`src/rtl/stream_to_axi_dma.sv`:
```
// Stream-to-memory write DMA: packs Avalon-ST frames into fixed-length AXI4 INCR write bursts.
// Base address, frame length and enable come from a small Avalon-MM register file.
//
// state    | meaning
// IDLE     | disabled, all handshakes low
// WAIT_SOP | dropping words until a start-of-packet is presented
// ADDR     | issuing the AW request for the next burst
// DATA     | forwarding stream words as W beats
// PAD      | filling the rest of a burst with zero-strobe beats after an early EOP
// RESP     | waiting for the B response of the current burst
module stream_to_axi_dma #(
    parameter int ADDR_WIDTH = 24,
    parameter int BURST_SIZE = 128
) (
    input  logic                  clk,
    input  logic                  rst,
    output logic [3:0]            mst_axi_awid,
    output logic [ADDR_WIDTH-1:0] mst_axi_awaddr,
    output logic [7:0]            mst_axi_awlen,
    output logic [2:0]            mst_axi_awsize,
    output logic [1:0]            mst_axi_awburst,
    output logic                  mst_axi_awlock,
    output logic [3:0]            mst_axi_awcache,
    output logic [2:0]            mst_axi_awprot,
    output logic [3:0]            mst_axi_awqos,
    output logic                  mst_axi_awvalid,
    input  logic                  mst_axi_awready,
    output logic [31:0]           mst_axi_wdata,
    output logic [3:0]            mst_axi_wstrb,
    output logic                  mst_axi_wlast,
    output logic                  mst_axi_wvalid,
    input  logic                  mst_axi_wready,
    input  logic [3:0]            mst_axi_bid,
    input  logic [1:0]            mst_axi_bresp,
    input  logic                  mst_axi_bvalid,
    output logic                  mst_axi_bready,
    input  logic [31:0]           st_data,
    input  logic                  st_valid,
    input  logic                  st_startofpacket,
    input  logic                  st_endofpacket,
    output logic                  st_ready,
    input  logic [4:0]            ctrl_address,
    input  logic                  ctrl_read,
    input  logic                  ctrl_write,
    input  logic [31:0]           ctrl_writedata,
    input  logic [3:0]            ctrl_byteenable,
    output logic [31:0]           ctrl_readdata,
    output logic [1:0]            ctrl_response,
    output logic                  ctrl_waitrequest
);

    localparam logic [7:0]            AWLEN       = 8'(BURST_SIZE - 1);
    localparam logic [ADDR_WIDTH-1:0] BURST_BYTES = ADDR_WIDTH'(BURST_SIZE * 4);

    typedef enum logic [2:0] {
        IDLE, WAIT_SOP, ADDR, DATA, PAD, RESP
    } state_t;

    state_t state, next_state;

    logic [ADDR_WIDTH-1:0] start_addr;
    logic [29:0]           words_number;
    logic                  enable;
    logic                  err_early_eop, err_missing_eop, err_bresp;
    logic [15:0]           frame_count;
    logic                  busy;

    logic [ADDR_WIDTH-1:0] curr_addr;
    logic [30:0]           words_left;
    logic [7:0]            beat_left;
    logic                  frame_done;

    logic sop_seen, aw_fire, beat_fire, pad_fire, b_fire;
    logic last_frame_word, last_beat;
    logic set_early, set_missing, set_bresp;

    logic [2:0]  reg_sel;
    logic [31:0] start_merged, words_merged;
    logic [2:0]  err_clr;
    logic        unused_ok;

    function automatic logic [31:0] apply_be(input logic [31:0] cur, input logic [31:0] wr,
                                             input logic [3:0] be);
        logic [31:0] res;
        res = cur;
        for (int b = 0; b < 4; b++) begin
            if (be[b]) res[b*8 +: 8] = wr[b*8 +: 8];
        end
        return res;
    endfunction

    // register file
    assign reg_sel      = ctrl_address[4:2];
    assign start_merged = apply_be(32'(start_addr), ctrl_writedata, ctrl_byteenable);
    assign words_merged = apply_be({2'b00, words_number}, ctrl_writedata, ctrl_byteenable);
    assign err_clr      = (ctrl_write && reg_sel == 3'd3 && ctrl_byteenable[0]) ?
                          ctrl_writedata[3:1] : 3'b000;
    assign unused_ok    = ^{mst_axi_bid, ctrl_address[1:0], start_merged, words_merged[31:30]};

    always_ff @(posedge clk or posedge rst) begin
        if (rst) begin
            start_addr      <= '0;
            words_number    <= '0;
            enable          <= 1'b0;
            err_early_eop   <= 1'b0;
            err_missing_eop <= 1'b0;
            err_bresp       <= 1'b0;
        end else begin
            if (ctrl_write && reg_sel == 3'd0) start_addr <= start_merged[ADDR_WIDTH-1:0];
            if (ctrl_write && reg_sel == 3'd1) words_number <= words_merged[29:0];
            if (ctrl_write && reg_sel == 3'd2 && ctrl_byteenable[0]) enable <= ctrl_writedata[0];
            // a same-cycle error event wins over the write-one-to-clear
            err_early_eop   <= (err_early_eop   & ~err_clr[0]) | set_early;
            err_missing_eop <= (err_missing_eop & ~err_clr[1]) | set_missing;
            err_bresp       <= (err_bresp       & ~err_clr[2]) | set_bresp;
        end
    end

    assign busy = (state != IDLE);

    always_comb begin
        ctrl_readdata = 32'h0;
        if (ctrl_read) begin
            case (reg_sel)
                3'd0:    ctrl_readdata = 32'(start_addr);
                3'd1:    ctrl_readdata = {2'b00, words_number};
                3'd2:    ctrl_readdata = {31'h0, enable};
                3'd3:    ctrl_readdata = {frame_count, 12'h000, err_bresp, err_missing_eop,
                                          err_early_eop, busy};
                default: ctrl_readdata = 32'h0;
            endcase
        end
    end

    assign ctrl_response    = ((ctrl_read || ctrl_write) && reg_sel[2]) ? 2'b10 : 2'b00;
    assign ctrl_waitrequest = 1'b0;

    // constant AW attributes
    assign mst_axi_awid    = 4'h0;
    assign mst_axi_awlen   = AWLEN;
    assign mst_axi_awsize  = 3'b010;
    assign mst_axi_awburst = 2'b01;
    assign mst_axi_awlock  = 1'b0;
    assign mst_axi_awcache = 4'h0;
    assign mst_axi_awprot  = 3'h0;
    assign mst_axi_awqos   = 4'h0;
    assign mst_axi_awaddr  = curr_addr;
    assign mst_axi_wdata   = st_data;

    assign last_frame_word = (words_left == 31'd1);
    assign last_beat       = (beat_left == 8'd0);
    assign set_early       = beat_fire && st_endofpacket && !last_frame_word;
    assign set_missing     = beat_fire && last_frame_word && !st_endofpacket;
    assign set_bresp       = b_fire && (mst_axi_bresp != 2'b00);

    always_ff @(posedge clk or posedge rst) begin
        if (rst) state <= IDLE;
        else     state <= next_state;
    end

    always_comb begin
        next_state      = state;
        mst_axi_awvalid = 1'b0;
        mst_axi_wvalid  = 1'b0;
        mst_axi_wstrb   = 4'h0;
        mst_axi_wlast   = 1'b0;
        mst_axi_bready  = 1'b0;
        st_ready        = 1'b0;
        sop_seen        = 1'b0;
        aw_fire         = 1'b0;
        beat_fire       = 1'b0;
        pad_fire        = 1'b0;
        b_fire          = 1'b0;
        case (state)
            IDLE: begin
                if (enable) next_state = WAIT_SOP;
            end
            WAIT_SOP: begin
                // the SOP word stays on the bus so it becomes the first W beat
                st_ready = !(st_valid && st_startofpacket);
                if (!enable) begin
                    next_state = IDLE;
                end else if (st_valid && st_startofpacket) begin
                    sop_seen   = 1'b1;
                    next_state = ADDR;
                end
            end
            ADDR: begin
                mst_axi_awvalid = 1'b1;
                if (mst_axi_awready) begin
                    aw_fire    = 1'b1;
                    next_state = DATA;
                end
            end
            DATA: begin
                mst_axi_wvalid = st_valid;
                mst_axi_wstrb  = 4'hF;
                mst_axi_wlast  = last_beat;
                st_ready       = mst_axi_wready;
                if (st_valid && mst_axi_wready) begin
                    beat_fire = 1'b1;
                    if (last_beat)
                        next_state = RESP;
                    else if (st_endofpacket && !last_frame_word)
                        next_state = PAD;
                end
            end
            PAD: begin
                mst_axi_wvalid = 1'b1;
                mst_axi_wlast  = last_beat;
                if (mst_axi_wready) begin
                    pad_fire = 1'b1;
                    if (last_beat) next_state = RESP;
                end
            end
            RESP: begin
                mst_axi_bready = 1'b1;
                if (mst_axi_bvalid) begin
                    b_fire = 1'b1;
                    if (!enable)         next_state = IDLE;
                    else if (frame_done) next_state = WAIT_SOP;
                    else                 next_state = ADDR;
                end
            end
            default: next_state = IDLE;
        endcase
    end

    always_ff @(posedge clk or posedge rst) begin
        if (rst) begin
            curr_addr   <= '0;
            words_left  <= '0;
            beat_left   <= '0;
            frame_done  <= 1'b0;
            frame_count <= '0;
        end else begin
            if (sop_seen) begin
                curr_addr  <= start_addr;
                // a zero length register means the full 2^30-word frame
                words_left <= (words_number == 30'd0) ? 31'h4000_0000 : {1'b0, words_number};
                frame_done <= 1'b0;
            end
            if (aw_fire)
                beat_left <= AWLEN;
            else if (beat_fire || pad_fire)
                beat_left <= beat_left - 8'd1;
            if (beat_fire) begin
                words_left <= words_left - 31'd1;
                if (last_frame_word || st_endofpacket) frame_done <= 1'b1;
            end
            if (b_fire) begin
                curr_addr <= curr_addr + BURST_BYTES;
                if (frame_done) frame_count <= frame_count + 16'd1;
            end
        end
    end

endmodule

```
`config.mk`:
```
export PLATFORM = ihp-sg13g2
export DESIGN_NAME = stream_to_axi_dma
export DESIGN_NICKNAME = d
export VERILOG_FILES = /design/src/rtl/stream_to_axi_dma.sv
export SDC_FILE = /design/constraint.sdc
export NUM_CORES = 1
export LEC_CHECK = 0
export ABC_CLOCK_PERIOD_IN_PS = 7000
export BUFFER_PORTS_ARGS = -buffer_cell sg13g2_buf_4
export CAP_MARGIN = 0
export CORE_MARGIN = 20
export CORE_UTILIZATION = 35
export CTS_CLUSTER_DIAMETER = 30
export DETAILED_ROUTE_END_ITERATION = 10
export PLACE_DENSITY = 0.54
export SYNTH_ARGS = -nofsm -noshare
export SYNTH_HDL_FRONTEND = slang
export SYNTH_SLANG_ARGS = --single-unit
```
`constraint.sdc`:
```
create_clock -name clk -period 7 [get_ports clk]
set_input_delay 1.75 -clock clk [delete_from_list [all_inputs] [get_ports clk]]
set_output_delay 1.75 -clock clk [all_outputs]
set_load 0.02 [all_outputs]
```
==> key figures, run 1 <==
Status
  – Status: complete, but fails checks
  – Failing checks: max-fanout violations

Synthesis
  – Simple-Gate Fraction of Synth Area: 19.22%
  – Post-synth top cells: dfrbpq_1, buf_1, mux2_1
  – Sequential element share of the synthesized area: 50.38%
  – Largest family of logic cells by synthesized area: simple AND/OR/NAND/NOR gates
  – Mux contribution to synthesized area: 8.205%
  – XOR/XNOR Fraction of Synth Area: 2.647%
  – Mapped Cells: 840
  – Most frequent cell after synthesis: dfrbpq_1
  – Yosys Warn Count: 1
  – Syn Area/Cell: 16.32 um2
  – Ranking of synthesized cells by area: dfrbpq_1, mux2_1, buf_1
  – FF+latch count, synth: 141
  – Compound-Gate Fraction of Synth Area: 10.97%
  – Distinct cell type count after synthesis: 32
  – Syn Std Cell Area: 0.01371 mm2
  – Post-synth top area share: 50.38%
  – Post-synth top flop: dfrbpq_1
  – Yosys top cell by area: dfrbpq_1

Drt
  – Wire per inst: 33.39 um
  – Detailed Route Iter0 Violations: 273
  – Drt drc: 0
  – DR vias/cell: 6.261
  – Drt total wl: 32,990 um
  – First drt pass iteration count: 4
  – Antenna-violating nets left: 0
  – Via Count: 6,186

Placed design
  – DP HPWL: 25,980 um
  – PortBufs: 114
  – Gpl congestion: 0.5186
  – DP Worst Slack: 2.019 ns

STA
  – Setup_tns: 0 ns
  – Worst-Margin Slew: 0.6102 ns
  – RSZ-0062 raised after global routing: no
  – Final setup fails: 0
  – Clock period minus worst slack: 4.963 ns
  – Max Clk Rate: 0.2015 GHz
  – Final Hold Violating Endpoints: 0
  – Setup WS post-layout: 2.037 ns
  – Slew Limit Headroom: 75.66%
  – Final Max Tran Viols: 0
  – Worst Skew: 0.02043 ns
  – Fin crit share: 70.90%
  – Max-fanout violation count: 1

Die
  – Initial Util: 35.97%
  – Die area: 0.05661 mm2
  – Core Area: 0.03812 mm2
  – Die Wd: 237.9 um
  – # IOs: 218
  – Die height: 237.9 um
  – N_taps: 0
  – Row count: 51

Global route
  – Global route overflow: 0
  – Pin count of the biggest net entering global routing: 17
  – Vias in the first global route: 6,467
  – GR Util All Layers: 7.637%
  – First-pass GRT wire length: 48,990 um
  – Initial antenna violation count: 0

Clock network
  – TritonCTS Buffers: 49
  – H-tree levels: 5
  – Hold buffer count at CTS: 0
  – CTS tree: built
  – Clock slew at reported path FFs: 0.03 ns
  – Root Buffer: buf_8
  – Clk Latency, worst-skew pair: 0.38 ns
  – Clk sinks: 141
  – Post_cts resized: 0
  – # Post-CTS Setup Buffers: 0
  – Clock Tree Buf Depth: 3

Min path
  – Hold Path Class: flip-flop to flip-flop

Pwr
  – P_leak: 1449 nW
  – Power Density: 189.8 mW/mm2
  – Peak VDD IR: 0.006347 V

Critical path
  – Crit path largest cell delay: 0.49 ns
  – Crit end category: primary output
  – Slowest CP cell: nor3_1
  – Critical path class: input port to primary output
  – CP Cell Sequence: buf_4 -> inv_1 -> nor3_1 -> buf_1 -> buf_1 -> a22oi_1 -> nor2b_1 -> buf_4
  – Startpoint class of the critical path: input port
  – Bufs and invs on worst path: 5
  – Crit path required time: 5.25 ns
  – CP delay by family, top: buffers and inverters
  – WP data arrival: 3.21 ns
  – Crit path max fanout: 8

Finish
  – Nets@finish: 1,066
  – Fraction of layout cells with a size suffix above 1: 17.41%
  – ANT cells: 0
  – Layout area overhead: 22.03%
  – Fillers: 2,300

Run
  – Max_cap viols: 0
## metrics by stage
| stage | hold WS [ns] | std cells | total power [W] | instance area [um2] | utilization (%) |
|---|---|---|---|---|---|
| 3_5_place_dp | 0.2778 | 926 | 0.002204 | 15160 | 39.76 |
| 4_1_cts | 0.2879 | 988 | 0.003191 | 16730 | 43.89 |
| 6_report | 0.2832 | 988 | 0.003176 | 16730 | 43.89 |
| 3_3_place_gp | 0.2781 | 926 | 0.002199 | 15160 | 39.76 |
| 2_1_floorplan | 0.2589 | 869 | 0.001962 | 13920 | - |
| 5_1_grt | 0.2991 | 988 | 0.003319 | 16730 | 43.89 |
## metal layers
| metal | part of all wire [%] | routed length (um) | global-route usage [%] | vias to the layer above |
|---|---|---|---|---|
| Metal4 | 1.0 | 334 | 0.03049 | 0 |
| Metal5 | 0 | 0 | 0 | - |
| Metal1 | - | - | - | 3204 |
| Metal3 | 44 | 14520 | 12.31 | 81 |
| Metal2 | 55 | 18140 | 18.91 | 2901 |
## report_power, final
group          internal (W)  switching [W]
Combinational      0.000286       0.000310
Sequential          0.00143       0.000162
Clock              0.000683       0.000299
Total               0.00240       0.000772
## kinds of logic after synthesis
logic type / count (synthesis)
multiplexers: 62
XOR/XNOR: 25
flip-flops: 141
buffers and inverters: 174
other: 2
AO/OA/AOI/OAI: 148
AND/OR/NAND/NOR: 288
## worst register-to-register path, delay by kind of cell, from the launching register on
family	cells	stage delay (ns)
compound gates	1	0.11
buf+inv	6	1.02
flops	1	0.21
simple gates	2	0.38
## path summary, 6_finish.rpt
kind | start | to | slack [ns] | cells past startpoint
hold / removal | frame_count[15] | frame_count[15] | 0.28 | 1
setup reg to reg | state[2] | mst_axi_awaddr[19] | 5.14 | 9
min in group asynchronous | rst | mst_axi_awaddr[5] | 1.61 | 2
max in group asynchronous | rst | words_number[25] | 3.70 | 9
hold reg to reg | frame_count[15] | frame_count[15] | 0.28 | 1
setup / recovery | ctrl_address[2] | ctrl_readdata[13] | 2.04 | 8
## final cells by class
type                    instances  area, um2  area share, %
clock inverters                13      70.76         0.4229
flip-flops and latches        141       6907          41.28
clock buffers                  49       1504          8.989
multi-input cells             523       5628          33.64
inverters                      59      321.1          1.919
repair buffers                172       2076          12.41
tie cells                      31      225.0          1.345
## sequential cells by signal, indices dropped and copies added, names as in the netlist, 3 cells and up
name	flops
beat_left	8
state	3
words_number	30
start_addr	24
frame_count	16
words_left	31
mst_axi_awaddr	24
## cells in the final DEF (no fill, tap or decap), drive strengths merged
master / netlist / final
tielo: 1 / 22
and2: 15 / 15
nor2b: 24 / 24
and3: 6 / 6
nor3: 16 / 16
a22oi: 35 / 35
nand4: 12 / 12
nand3b: 7 / 7
a21o: 2 / 2
a221oi: 17 / 17
and4: 1 / 1
nor2: 56 / 56
xnor2: 16 / 16
mux2: 62 / 62
or4: 5 / 5
inv: 59 / 72
xor2: 9 / 9
or3: 7 / 7
buf: 115 / 221
o21ai: 59 / 59
nand3: 38 / 38
nor4: 20 / 20
dfrbpq: 141 / 141
or2: 8 / 8
a21oi: 35 / 35
nand2b: 11 / 11
tiehi: 1 / 9
nand2: 62 / 62
(Power assumes the default switching activity.)
==> run 2, diff against run 1 <==
--- a/config.mk
+++ b/config.mk
@@ -5,14 +5,14 @@
 export SDC_FILE = /design/constraint.sdc
 export NUM_CORES = 1
 export LEC_CHECK = 0
-export ABC_CLOCK_PERIOD_IN_PS = 7000
+export ABC_CLOCK_PERIOD_IN_PS = 4400
 export BUFFER_PORTS_ARGS = -buffer_cell sg13g2_buf_4
 export CAP_MARGIN = 0
 export CORE_MARGIN = 20
 export CORE_UTILIZATION = 35
 export CTS_CLUSTER_DIAMETER = 30
 export DETAILED_ROUTE_END_ITERATION = 10
-export PLACE_DENSITY = 0.54
+export PLACE_DENSITY = 0.56
 export SYNTH_ARGS = -nofsm -noshare
 export SYNTH_HDL_FRONTEND = slang
 export SYNTH_SLANG_ARGS = --single-unit
==> constraint.sdc (replaced) <==
create_clock -name clk -period 4.4 [get_ports clk]
set_input_delay 1.1 -clock clk [delete_from_list [all_inputs] [get_ports clk]]
set_output_delay 1.1 -clock clk [all_outputs]
set_load 0.02 [all_outputs]
==> run 2 against run 1 <==
The run still ends with max-fanout violations unresolved. Design area shrank 0.11%. Critical path depth did not move. Non-clock buffer count fell by 3. Combinational power grew 60%. Via count rose by 0.32%. Clock power up 59%. First-iteration DRC count up 45%. Clock skew down 0.016 ns. Total power is 59% higher. Register-to-register slack got worse by 2.7 ns. Critical endpoint is now ctrl_readdata[8]. Largest power group unchanged. Highest routed layer unchanged.
==> key figures, run 2 (synthesis results as in run 1) <==
Critical path
  – WP data arrival: 2.44 ns
  – Reg2reg start: state[2]
  – Bufs and invs on worst path: 5
  – Crit path max fanout: 8
  – Crit path required time: 3.30 ns
  – Levels on crit path: 8
  – CP Cell Sequence: buf_4 -> inv_1 -> nor3_1 -> buf_2 -> buf_1 -> a22oi_1 -> nor2b_1 -> buf_4
  – Crit path largest cell delay: 0.38 ns
  – CP delay by family, top: buffers and inverters
  – CP dominant cell by count: buf_4
  – Crit end category: primary output
  – Startpoint class of the critical path: input port
  – Slowest CP cell: nor3_1
  – Crit path from: ctrl_address[2]
  – Worst reg-to-reg path cell count: 7
  – Critical path class: input port to primary output

Finish
  – Commonest non-fill, non-tap cells in the layout: dfrbpq_1, buf_4, inv_1
  – Post-Layout Cell Count: 985
  – Finished Core Util: 43.84%
  – ANT cells: 0
  – Biggest registers after layout: words_left: 31 flops, words_number: 30 flops
  – Nets@finish: 1,063
  – Commonest non-fill, non-tap cell in the layout: dfrbpq_1
  – Max reg flops: 31
  – Layout area overhead: 21.90%
  – Most flop-heavy register: words_left
  – Fraction of layout cells with a size suffix above 1: 17.66%

STA
  – Final Hold Violating Endpoints: 0
  – Max-fanout violation count: 1
  – Worst-Margin Slew: 0.5600 ns
  – Setup_tns: 0 ns
  – Worst Skew: 0.004043 ns
  – Fin crit share: 80.43%
  – WHS: 0.2849 ns
  – Clock period minus worst slack: 3.539 ns
  – Final setup fails: 0
  – Slew Limit Headroom: 77.66%
  – Final Max Tran Viols: 0
  – Max Clk Rate: 0.2826 GHz
  – RSZ-0062 raised after global routing: no

Placed design
  – DP HPWL: 25,950 um
  – Cell count after placement: 923
  – PortBufs: 114
  – Gpl congestion: 0.5145

Die
  – Die height: 237.9 um
  – # IOs: 218
  – Die Wd: 237.9 um
  – Initial Util: 35.97%
  – N_taps: 0
  – Row count: 51
  – Core Area: 0.03812 mm2
  – Die area: 0.05661 mm2

Pwr
  – Peak VDD IR: 0.005413 V
  – Power Density: 302.0 mW/mm2
  – P_leak: 1453 nW

Clock network
  – Clock slew at reported path FFs: 0.03 ns
  – # Post-CTS Setup Buffers: 0
  – Clk sinks: 141
  – Hold buffer count at CTS: 0
  – Clk Latency, worst-skew pair: 0.37 ns
  – TritonCTS Buffers: 49
  – H-tree levels: 5
  – Clock Tree Buf Depth: 3
  – Post_cts resized: 0
  – Root Buffer: buf_8
  – CTS tree: built

Global route
  – First-pass GRT wire length: 48,680 um
  – Pin count of the biggest net entering global routing: 17
  – Initial antenna violation count: 0
  – Vias in the first global route: 6,439
  – Global route overflow: 0
  – GR Util All Layers: 7.584%

Min path
  – Hold Path Class: flip-flop to flip-flop
  – Min-Delay Startpoint: frame_count[15]
  – Hold depth: 1

Run
  – Max_cap viols: 0

Drt
  – DR vias/cell: 6.301
  – Antenna-violating nets left: 0
  – Wire per inst: 33.09 um
  – Via Count: 6,206
  – Detailed Route Iter0 Violations: 396
  – First drt pass iteration count: 4
  – Drt drc: 0
  – Drt total wl: 32,590 um

Status
  – Failing checks: max-fanout violations
  – Status: complete, but fails checks
-- run 2: cell count changes in the layout (fill, tap and decap cells not counted), sizes merged --
cell	previous run	this run
buf	221	218
-- run 2: worst reg2reg max path: stages (launching register included) --
cell and delay, ns:
dfrbpq_1 0.24, buf_1 0.18, nand3b_1 0.26, nor4_2 0.41, nand4_1 0.37, nor3_2 0.19
nand2_2 0.08, xnor2_1 0.09
-- run 2: per-stage QoR --
stage               power, W  setup slack [ns]  instance area, um2
CTS                 0.005071            0.8612               16710
floorplan           0.003121            0.6862               13920
detailed placement  0.003506            0.8618               15140
global placement    0.003493            0.8903               15140
finish              0.005048            0.8612               16710
global route        0.005260            0.7306               16710
-- run 2: layer usage --
metal   wire length [um]  part of all wire (%)  global-route usage [%]  vias up
Metal3             14140                    43                   11.80       86
Metal1                 -                     -                       -     3198
Metal4               609                   1.9                0.007622        0
Metal5                 0                     0                       0        -
Metal2             17840                    55                   19.34     2922
-- run 2: layout make-up --
class	count	area, um2
fill	2283	21410
sequential	141	6907
multi-input combinational	523	5628
timing repair buffer	169	2058
clock buffer	49	1504
inverter	59	321.1
tie	31	225.0
clock inverter	13	70.76
-- run 2: final timing paths --
check,endpoint,slack (ns)
worst max-delay path,ctrl_readdata[8],0.86
worst min register to register,frame_count[15],0.28
max in group asynchronous,beat_left[1],2.36
worst max register to register,frame_count[15],2.46
worst min-delay path,frame_count[15],0.28
min in group asynchronous,words_number[5],1.08
-- run 2: report_power, final --
part,switching (W),internal [W]
Clock,0.000471,0.00109
Sequential,0.000257,0.00228
Combinational,0.000497,0.000455
Total,0.00122,0.00382
